File: src/rtl/ifid_buffer.sv
// ifid_buffer: two-entry FIFO between fetch and decode.
// Flush discards all stored pairs and the pair offered in the same cycle.
// in_ready and freeze are decoded from the occupancy state only.
// Optional feature macro: IFID_BUF_STATS_EN adds the saturating counters
// stall_cnt and flush_cnt.
module ifid_buffer #(
  parameter int WORD_LEN = 32,
  parameter int STAT_LEN = 16
) (
  input  logic                clk,
  input  logic                rstn,
  input  logic                in_valid,
  input  logic [WORD_LEN-1:0] in_pc,
  input  logic [WORD_LEN-1:0] in_instr,
  output logic                in_ready,
  output logic                freeze,
  input  logic                flush,
  output logic                out_valid,
  output logic [WORD_LEN-1:0] out_pc,
  output logic [WORD_LEN-1:0] out_instr,
  input  logic                out_ready
`ifdef IFID_BUF_STATS_EN
  ,
  output logic [STAT_LEN-1:0] stall_cnt,
  output logic [STAT_LEN-1:0] flush_cnt
`endif
);

  typedef enum logic [1:0] {EMPTY = 2'd0, ONE = 2'd1, FULL = 2'd2} state_e;

  state_e                    state_q, state_d;
  logic                      rd_ptr_q, rd_ptr_d;
  logic                      wr_ptr_q, wr_ptr_d;
  logic [1:0][WORD_LEN-1:0]  pc_mem_q, pc_mem_d;
  logic [1:0][WORD_LEN-1:0]  instr_mem_q, instr_mem_d;
  logic                      push, pop;

  // Handshake decode; readiness depends on state only
  always_comb begin
    in_ready  = (state_q != FULL);
    freeze    = ~in_ready;
    out_valid = (state_q != EMPTY);
    push      = in_valid & in_ready & ~flush;
    pop       = out_valid & out_ready & ~flush;
    out_pc    = out_valid ? pc_mem_q[rd_ptr_q]    : '0;
    out_instr = out_valid ? instr_mem_q[rd_ptr_q] : '0;
  end

  // Next occupancy, pointers and storage; flush overrides everything
  always_comb begin
    state_d     = state_q;
    rd_ptr_d    = rd_ptr_q;
    wr_ptr_d    = wr_ptr_q;
    pc_mem_d    = pc_mem_q;
    instr_mem_d = instr_mem_q;
    if (push) begin
      pc_mem_d[wr_ptr_q]    = in_pc;
      instr_mem_d[wr_ptr_q] = in_instr;
      wr_ptr_d              = ~wr_ptr_q;
    end
    if (pop) rd_ptr_d = ~rd_ptr_q;
    case (state_q)
      EMPTY:   if (push) state_d = ONE;
      ONE: begin
        if (push && !pop)      state_d = FULL;
        else if (pop && !push) state_d = EMPTY;
      end
      FULL:    if (pop) state_d = ONE;
      default: state_d = EMPTY;
    endcase
    if (flush) begin
      state_d  = EMPTY;
      rd_ptr_d = 1'b0;
      wr_ptr_d = 1'b0;
    end
  end

  // State register, cleared asynchronously
  always_ff @(posedge clk or negedge rstn) begin
    if (!rstn) begin
      state_q     <= EMPTY;
      rd_ptr_q    <= 1'b0;
      wr_ptr_q    <= 1'b0;
      pc_mem_q    <= '0;
      instr_mem_q <= '0;
    end else begin
      state_q     <= state_d;
      rd_ptr_q    <= rd_ptr_d;
      wr_ptr_q    <= wr_ptr_d;
      pc_mem_q    <= pc_mem_d;
      instr_mem_q <= instr_mem_d;
    end
  end

`ifdef IFID_BUF_STATS_EN
  logic [STAT_LEN-1:0] stall_cnt_q, stall_cnt_d;
  logic [STAT_LEN-1:0] flush_cnt_q, flush_cnt_d;

  // Saturating event counters
  always_comb begin
    stall_cnt_d = stall_cnt_q;
    flush_cnt_d = flush_cnt_q;
    if (in_valid && !in_ready && !(&stall_cnt_q)) stall_cnt_d = stall_cnt_q + 1'b1;
    if (flush && !(&flush_cnt_q))                 flush_cnt_d = flush_cnt_q + 1'b1;
  end

  // Counter registers
  always_ff @(posedge clk or negedge rstn) begin
    if (!rstn) begin
      stall_cnt_q <= '0;
      flush_cnt_q <= '0;
    end else begin
      stall_cnt_q <= stall_cnt_d;
      flush_cnt_q <= flush_cnt_d;
    end
  end

  assign stall_cnt = stall_cnt_q;
  assign flush_cnt = flush_cnt_q;
`else
  logic [STAT_LEN-1:0] stat_unused;
  assign stat_unused = '0;
`endif

endmodule

File: config.mk
export PLATFORM = ihp-sg13g2
export DESIGN_NAME = ifid_buffer
export DESIGN_NICKNAME = d
export VERILOG_FILES = /design/src/rtl/ifid_buffer.sv
export SDC_FILE = /design/constraint.sdc
export NUM_CORES = 1
export LEC_CHECK = 0
export ABC_AREA = 1
export ABC_CLOCK_PERIOD_IN_PS = 1300
export BUFFER_PORTS_ARGS = -buffer_cell sg13g2_buf_2
export CAP_MARGIN = 15
export CORE_MARGIN = 20
export CORE_UTILIZATION = 45
export DETAILED_ROUTE_END_ITERATION = 16
export GPL_TIMING_DRIVEN = 0
export HOLD_SLACK_MARGIN = 0.15
export PLACE_DENSITY = 0.65
export SYNTH_ARGS = -nofsm -noshare
export SYNTH_HDL_FRONTEND = slang
export SYNTH_SLANG_ARGS = --single-unit
File: constraint.sdc
create_clock -name clk -period 1.3 [get_ports clk]
set_input_delay 0 -clock clk [delete_from_list [all_inputs] [get_ports clk]]
set_output_delay 0 -clock clk [all_outputs]
set_load 0.01 [all_outputs]
==> out/results.ini, run 1 <==
[logic_synthesis]
synthFlopType=dfrbpq_1
netlist_area_sq_um=11700
synth_most_common_cell=o21ai_1
syn-num-nets=798
yosys-top-cells-area=dfrbpq_1, o21ai_1, nand2_1
synth_seq_cells=132
yosysSeqAreaShare_pct=55.2
yosysUniqueCellTypes=19
synth_commonest_cells=o21ai_1, nand2_1, inv_1, dfrbpq_1, a21oi_1
synth_top_area_cell=dfrbpq_1
synth_top_cell_area_share_pct=55.2
synth.avg_cell_area_sq_um=16.1
yosys_warnings=1
netlist_instances=729

[setup_path]
r2r_start=state_q[0]
reg2reg_depth=12
rrSetupSlack_ns=0.06
worstSetupEndpointType=flop
crit_type=flop to flop
path_max_fanout=8
startpoint=state_q[0]
cp.required_ns=1.54
r2r_end=instr_mem_q[33]
crit_arrival_ns=1.49
cp-start-kind=flop

[final_layout]
diodes=0
area_growth_pct=44.1
fin_nets=1138
seqCellArea_sq_um=6470
multiInputGateArea_sq_um=3510
drive_gt1_share_pct=26.8
n_fill_cell=1194
layout.cells.non_filler=1071

[timing]
fmax_ghz=0.804
skew_ns=0.00590
fin_ws_ns=0.0558
setup-violations-final=0
grt_setup_unrepaired=yes
tightestPinTransition_ns=0.259
layout_min_cycle_time_ns=1.24
setup_tns_ns=0
hold_slack_ns=0.198
slew-limit-headroom_pct=89.7
drv_fanout=1
hold_violations=0
drv_slew=0
fin_crit_sh_pct=95.7

[placement]
gp_congestion=0.545
post-place-ws_ns=-0.451
hpwlAfterDp_um=20600
dp.cells=937
port_buffers=135

[grt]
antenna_found_initial=0
grt_overflow_total=0
grt_pass1_wl_um=43000
grt_max_degree=17
grt_pass1_vias=6357
groute.usage.overall_pct=9.28

[run_status]
violations=fanout limit
status=complete, but fails checks

[power]
leakage_nw=664
p_total_mw=16.5
vdd.ir_drop.worst_uv=10300
p_per_area_nw_per_um2=974

[drt]
num_vias=5982
avgViaCountPerCell=5.59
first_pass_iters=5
route.detailed.drc=0
drt_iter0_markers=354
drtAntennaViolNets=0
routed_wl_um=28100
wl_per_cell_um=26.2

[clock_tree]
numCtsBuffers=49
cts_root_buf=buf_8
clk_path_buf_depth=3
htree_num_levels=5
clock_latency_ns=0.37
cts.sinks=132
clk_pin_slew_worst_paths_ns=0.03
cts_tree=built

[min_path]
hold_class=input port to flop
hold_start=in_pc[13]
hold_path_end=pc_mem_q[13]
min_path_cells=4

[floorplan]
rows=41
design.core.area_sq_um=24900
floorplan.initialDensity_pct=47.0
dieWidth_um=201
die_area_sq_um=40600
die_h_um=201
tap_cells=0
ios=136

[flow_run]
drv_cap=0

[through the flow]
step | area, sq um | utilization [%]
after detailed placement | 13500 | 54.1
after global placement | 12900 | 52.0
final | 16900 | 67.8
after floorplan | 11700 | -
after CTS | 16500 | 66.4
after global routing | 16900 | 67.8
[final cells by class]
cell class                 count  area share, %
multi-input combinational    410           20.8
sequential                   132           38.3
inverter                     136           4.52
timing repair buffer         289           20.5
buffer                        51           6.90
clock buffer                  49           8.90
clock inverter                 4          0.129
[repair_timing]
item / in CTS / in global routing
endpoints found under the hold margin: 137 / 0
setup buffers: 5 / 8
hold buffers: 69 / 0
gates resized for setup: 85 / 37
endpoints found under the setup margin: 171 / 150
pin swaps: 2 / 10
[power breakdown]
group	switching (mW)	internal [mW]
Clock	1.49	3.65
Combinational	1.93	1.87
Sequential	0.403	7.11
[layer usage]
layer   track usage (%)  vias to the layer above  routed length (um)
Metal5                0                        -                   6
Metal4                0                        2                 633
Metal3             14.5                      131               12200
Metal2             23.5                     2732               15300
Metal1                -                     3117                   -
[worst max-delay path by stage]
stage	to	slack [ns]	cells after the start
floorplan	instr_mem_q[0]	0.33	10
finish	instr_mem_q[33]	0.06	12
global placement	instr_mem_q[30]	-0.57	1
detailed placement	instr_mem_q[14]	-0.45	11
global route	out_pc[28]	0.002	9
CTS	out_instr[29]	0.001	9
[cell families (layout without fill, tap and decap cells)]
kind of cell	after synthesis	after routing	synth area share, %
buf+inv	187	529	15.2
compound gates	260	260	20.1
flops	132	132	55.2
simple gates	150	150	9.53
[cells in the final DEF, fill, tap and decap left out]
master,Yosys,layout
a21oi_1,64,58
a21oi_2,0,6
buf_1,13,50
buf_16,8,29
buf_2,8,151
buf_4,3,20
buf_8,19,71
dfrbpq_1,132,130
dfrbpq_2,0,2
dlygate4sd3_1,0,68
inv_1,133,135
inv_2,1,3
inv_4,1,1
inv_8,1,1
nand2_1,136,135
nand2_2,1,2
nand3_1,6,6
nand4_1,2,2
nor2_1,2,2
nor2_2,1,1
nor2b_1,2,2
o21ai_1,196,196
[critical path, stage by stage (launching register included)]
cell	delay [ns]
dfrbpq_2	0.21
inv_8	0.04
nand2_2	0.05
inv_4	0.04
nor2_2	0.07
nand3_1	0.12
buf_4	0.13
buf_16	0.08
buf_16	0.08
buf_8	0.07
buf_2	0.11
nand2_1	0.06
o21ai_1	0.06
[registers in the layout, summed over array words and instances (netlist names)]
name / flops
state_q: 2
rd_ptr_q: 1
instr_mem_q: 64
pc_mem_q: 64
wr_ptr_q: 1
(Power assumes the default switching activity.)
==> run 2: changes to the inputs <==
--- a/config.mk
+++ b/config.mk
@@ -15,6 +15,7 @@
 export GPL_TIMING_DRIVEN = 0
 export HOLD_SLACK_MARGIN = 0.15
 export PLACE_DENSITY = 0.65
+export SETUP_SLACK_MARGIN = 0.4
 export SYNTH_ARGS = -nofsm -noshare
 export SYNTH_HDL_FRONTEND = slang
 export SYNTH_SLANG_ARGS = --single-unit
==> run 2 against run 1 <==
Compared with the run above:
- the run ends with fanout limit, setup timing unresolved
- cell area is 18% higher
- sequential power is 1% higher
- die area stayed put
- register-to-register slack worse by 0.04 ns
- count of clock-buffer cells in the layout is 1 higher
- via count is 12% higher
- combinational power is 36% higher
- critical endpoint is now out_pc[10]
- largest cell class is now non-clock buffers
==> out/results.ini, run 2 (synthesis results as in run 1) <==
[timing]
slew-limit-headroom_pct=89.2
drv_slew=0
skew_ns=0.0122
hold_violations=0
setup_tns_ns=-0.0110
drv_fanout=1
fmax_ghz=0.763
fin_ws_ns=-0.0110
layout_min_cycle_time_ns=1.31
tightestPinTransition_ns=0.270
fin_crit_sh_pct=101
grt_setup_unrepaired=yes
hold_slack_ns=0.163
setup-violations-final=1

[clock_tree]
cts_root_buf=buf_8
cts_tree=built
numCtsBuffers=49
clk_pin_slew_worst_paths_ns=0.03
htree_num_levels=5
clock_latency_ns=0.37
cts.sinks=132
clk_path_buf_depth=3

[setup_path]
cp-start-kind=flop
slowest_delay_ns=0.21
worstSetupEndpointType=output port
path_delay_family=buffers and inverters
path_max_fanout=8
crit_type=flop to output port
cp.required_ns=1.30
r2r_start=state_q[0]
startpoint=state_q[0]
crit_path_top_delay_cell=dfrbpq_2
crit_chain=inv_8 > nand2_2 > buf_8 > buf_16 > buf_8 > buf_16 > o21ai_1 > a21oi_1 > buf_2
crit_arrival_ns=1.31
path_buf_inv=6

[grt]
groute.usage.overall_pct=10.3
metal4_usage_pct=0.198
grt_max_degree=17
grt_pass1_vias=6718
antenna_found_initial=0
grt_overflow_total=0
grt-busiest-layer=Metal2
grt_use_metal3_pct=15.5
grt_pass1_wl_um=47700
globalRoutemetal2Util_pct=26.9

[power]
p_total_mw=18.0
leakage_nw=582
p_per_area_nw_per_um2=904
vdd.ir_drop.worst_uv=63400

[final_layout]
utilization_pct=79.8
final_cell_mix=o21ai_1, buf_2, inv_1
layout_commonest_cell=o21ai_1
design_area_sq_um=19900
n_fill_cell=856
diodes=0
area_growth_pct=69.7
reg_top3=instr_mem_q: 64 flops, pc_mem_q: 64 flops, state_q: 2 flops
drive_gt1_share_pct=35.4
fin_nets=1185

[floorplan]
floorplan.initialDensity_pct=47.0
rows=41
design.core.area_sq_um=24900
ios=136
dieWidth_um=201
tap_cells=0
die_area_sq_um=40600
die_h_um=201

[drt]
wl_per_cell_um=29.8
avgViaCountPerCell=5.97
route.detailed.drc=0
num_vias=6683
drt_iter0_markers=501
first_pass_iters=4
drtAntennaViolNets=0
routed_wl_um=33400

[placement]
hpwlAfterDp_um=20400
gp_congestion=0.537
port_buffers=135
dpl_cell_area_sq_um=13600

[flow_run]
drv_cap=0

[run_status]
violations=fanout limit, setup timing
status=complete, but fails checks

[min_path]
hold_class=input port to asynchronous set/reset pin

run 2: changes by cell type in the layout (fill, tap and decap cells not counted):
| cell | before | now |
|---|---|---|
| buf_16 | 29 | 95 |
| nand2_1 | 135 | 81 |
| nand2_2 | 2 | 56 |
| buf_4 | 20 | 9 |
| a21oi_1 | 58 | 50 |
| a21oi_2 | 6 | 14 |
| buf_2 | 151 | 143 |
| buf_1 | 50 | 52 |
| dlygate4sd3_1 | 68 | 67 |
run 2: final cells by class:
cell class / instances / area, sq um / share of cell area [%]
Sequential cell: 132 / 6470 / 32.5
Timing Repair Buffer: 336 / 5650 / 28.4
Buffer: 51 / 1730 / 8.67
Clock buffer: 50 / 1510 / 7.60
Multi-Input combinational cell: 410 / 3750 / 18.9
Clock inverter: 4 / 21.8 / 0.109
Inverter: 136 / 764 / 3.84
run 2: final timing paths:
| check | to | slack, ns | depth (start not counted) |
|---|---|---|---|
| worst max-delay path | out_pc[10] | -0.01 | 9 |
| worst max register to register | state_q[0] | 0.02 | 15 |
| min in group clk | instr_mem_q[12] | 0.20 | 4 |
| worst min-delay path | pc_mem_q[53] | 0.16 | 3 |
| max in group asynchronous | instr_mem_q[49] | 0.54 | 5 |
| worst min register to register | pc_mem_q[9] | 0.28 | 2 |
run 2: power breakdown:
group	switching (mW)	internal [mW]
combinational	2.33	2.84
clock	1.56	3.66
sequential	0.495	7.11
total	4.38	13.6
run 2: metrics by stage:
stage / setup slack (ns) / std cells
finish: -0.0110 / 1119
global route: -0.0937 / 1119
CTS: 0.0592 / 1104
detailed placement: -0.521 / 937
global placement: -0.569 / 864
floorplan: 0.361 / 729
run 2: worst min-delay path: cells and delay by family:
kind | cells | cell delay (ns)
buf+inv | 3 | 0.40
run 2: what timing repair did:
action / 4_1_cts / 5_1_grt
hold endpoints to repair: 132 / 0
hold buffers: 67 / 0
setup endpoints to repair: 195 / 198
pin swaps: 35 / 27
resized for setup: 279 / 80
setup buffers: 46 / 15
run 2: per-layer routing:
metal / routed length [um] / share of wire, %
Metal2: 18400 / 55
Metal4: 1510 / 4.5
Metal3: 13500 / 40
Metal5: 13 / 0.039
==> run 3: changes to the inputs <==
--- a/config.mk
+++ b/config.mk
@@ -11,10 +11,13 @@
 export CAP_MARGIN = 15
 export CORE_MARGIN = 20
 export CORE_UTILIZATION = 45
+export CTS_CLUSTER_DIAMETER = 50
+export CTS_CLUSTER_SIZE = 7
 export DETAILED_ROUTE_END_ITERATION = 16
 export GPL_TIMING_DRIVEN = 0
 export HOLD_SLACK_MARGIN = 0.15
 export PLACE_DENSITY = 0.65
+export REMOVE_ABC_BUFFERS = 1
 export SETUP_SLACK_MARGIN = 0.4
 export SYNTH_ARGS = -nofsm -noshare
 export SYNTH_HDL_FRONTEND = slang
==> run 3 against run 2 <==
Compared with the run above:
- the run still ends with fanout limit, setup timing unresolved
- combinational power up 0.8%
- hold slack better by 0.016 ns
- fmax down 0.91%
- wire length down 5.9%
- total power about the same
- register-to-register slack worse by 0.04 ns
- critical path type is now flop to flop
- critical endpoint is now state_q[0]
- highest routed layer is now Metal4
==> out/results.ini, run 3 (synthesis results as in run 1) <==
[run_status]
status=complete, but fails checks
violations=fanout limit, setup timing

[grt]
grt_pass1_vias=6496
groute.usage.overall_pct=9.99
grt_overflow_total=0
grt_pass1_wl_um=45800
antenna_found_initial=0
grt_max_degree=17

[floorplan]
floorplan.initialDensity_pct=47.0
dieWidth_um=201
ios=136
die_area_sq_um=40600
die_h_um=201
tap_cells=0
design.core.area_sq_um=24900
rows=41

[timing]
drv_slew=0
fmax_ghz=0.756
fin_crit_sh_pct=102
fin_ws_ns=-0.0230
grt_setup_unrepaired=yes
hold_violations=0
skew_ns=0.00854
layout_min_cycle_time_ns=1.32
drv_fanout=1
slew-limit-headroom_pct=89.6
tightestPinTransition_ns=0.262
setup-violations-final=1

[power]
internal_power_mw=13.7
p_clk_share_pct=28.9
vdd.ir_drop.worst_uv=29300
p_sw_mw=4.29
p_comb_share_pct=29.0
pwr-share-seq_pct=42.1
leakage_nw=605
p_per_area_nw_per_um2=938
swShare_pct=23.9

[clock_tree]
htree_num_levels=5
clock_latency_ns=0.37
cts_tree=built
cts.sinks=132
clk_pin_slew_worst_paths_ns=0.03
clk_path_buf_depth=3
cts_root_buf=buf_8
numCtsBuffers=49

[placement]
port_buffers=135
gp_congestion=0.532
post-place-ws_ns=-0.273
hpwlAfterDp_um=18700
dp.cells=916

[setup_path]
reg2reg_depth=15
crit_arrival_ns=1.57
cp-start-kind=flop
path_max_fanout=3
startpoint=state_q[1]
rrSetupSlack_ns=-0.02
r2r_end=state_q[0]
crit_type=flop to flop
r2r_start=state_q[1]
worstSetupEndpointType=flop
cp.required_ns=1.55
setup.worst_path.end=state_q[0]

[drt]
avgViaCountPerCell=5.74
routed_wl_um=31400
route.detailed.drc=0
drt_iter0_markers=286
num_vias=6429
wl_per_cell_um=28.0
first_pass_iters=5
drtAntennaViolNets=0

[final_layout]
drive_gt1_share_pct=31.2
layout.cells.non_filler=1120
utilization_pct=76.9
layout_commonest_cell=o21ai_1
fin_nets=1187
diodes=0
final_cell_mix=o21ai_1, buf_2, inv_1
area_growth_pct=63.4
reg_top3=instr_mem_q: 64 flops, pc_mem_q: 64 flops, state_q: 2 flops

[flow_run]
drv_cap=0

[min_path]
hold_class=input port to asynchronous set/reset pin

-- run 3: what timing repair did --
action | 4_1_cts | 5_1_grt
pin swaps | 30 | 24
setup buffers | 69 | 13
setup endpoints to repair | 196 | 211
endpoints found under the hold margin | 137 | 0
hold buffers | 69 | 0
resized for setup | 302 | 61
-- run 3: how the worst min path moves through the flow --
stage / from / endpoint / slack [ns]
2_1_floorplan: rstn / instr_mem_q[0] / 0.1
6_report: rstn / instr_mem_q[2] / 0.18
4_1_cts: rstn / instr_mem_q[0] / 0.17
5_1_grt: in_pc[16] / pc_mem_q[48] / 0.18
3_5_place_dp: in_instr[0] / instr_mem_q[0] / 0.19
3_3_place_gp: in_pc[2] / pc_mem_q[2] / 0.19
-- run 3: final cells by class --
class / instances / area (sq um)
Timing Repair Buffer: 389 / 6800
Sequential cell: 132 / 6470
Fill cell: 932 / 5760
Multi-Input combinational cell: 410 / 3590
Clock buffer: 49 / 1500
Inverter: 136 / 771
Clock inverter: 4 / 21.8
-- run 3: metrics by stage --
step	power, mW	setup TNS, ns	instance area, sq um	hold slack [ns]
4_1_cts	17.0	0	18500	0.169
3_5_place_dp	10.3	-14.59	12700	0.195
6_report	18.0	-0.0230	19200	0.180
3_3_place_gp	10.2	-628.89	11900	0.193
5_1_grt	18.7	-0.602	19200	0.184
2_1_floorplan	9.13	-296.14	10700	0.0970
-- run 3: worst max-delay path, cell delays in order (launching register included) --
cell	delay (ns)
dfrbpq_2	0.20
inv_4	0.03
buf_1	0.06
buf_1	0.06
buf_2	0.07
buf_2	0.07
buf_1	0.07
buf_1	0.07
buf_2	0.07
buf_1	0.07
buf_1	0.07
buf_1	0.07
buf_1	0.08
nand4_1	0.09
nand2_1	0.05
o21ai_1	0.07
-- run 3: power groups by stage --
stage	combinational [mW]	sequential [mW]	clock, mW
3_3_place_gp	2.63	7.53	0
2_1_floorplan	1.69	7.44	0
5_1_grt	5.60	7.63	5.44
4_1_cts	4.34	7.51	5.17
3_5_place_dp	2.79	7.53	0
6_report	5.21	7.57	5.20
-- run 3: per-layer routing --
| layer | wire length, um | global-route usage, % | vias up |
|---|---|---|---|
| Metal1 | - | - | 3225 |
| Metal2 | 18000 | 26.7 | 3025 |
| Metal3 | 12400 | 14.4 | 179 |
| Metal4 | 992 | 0.220 | 0 |
| Metal5 | 0 | 0 | - |
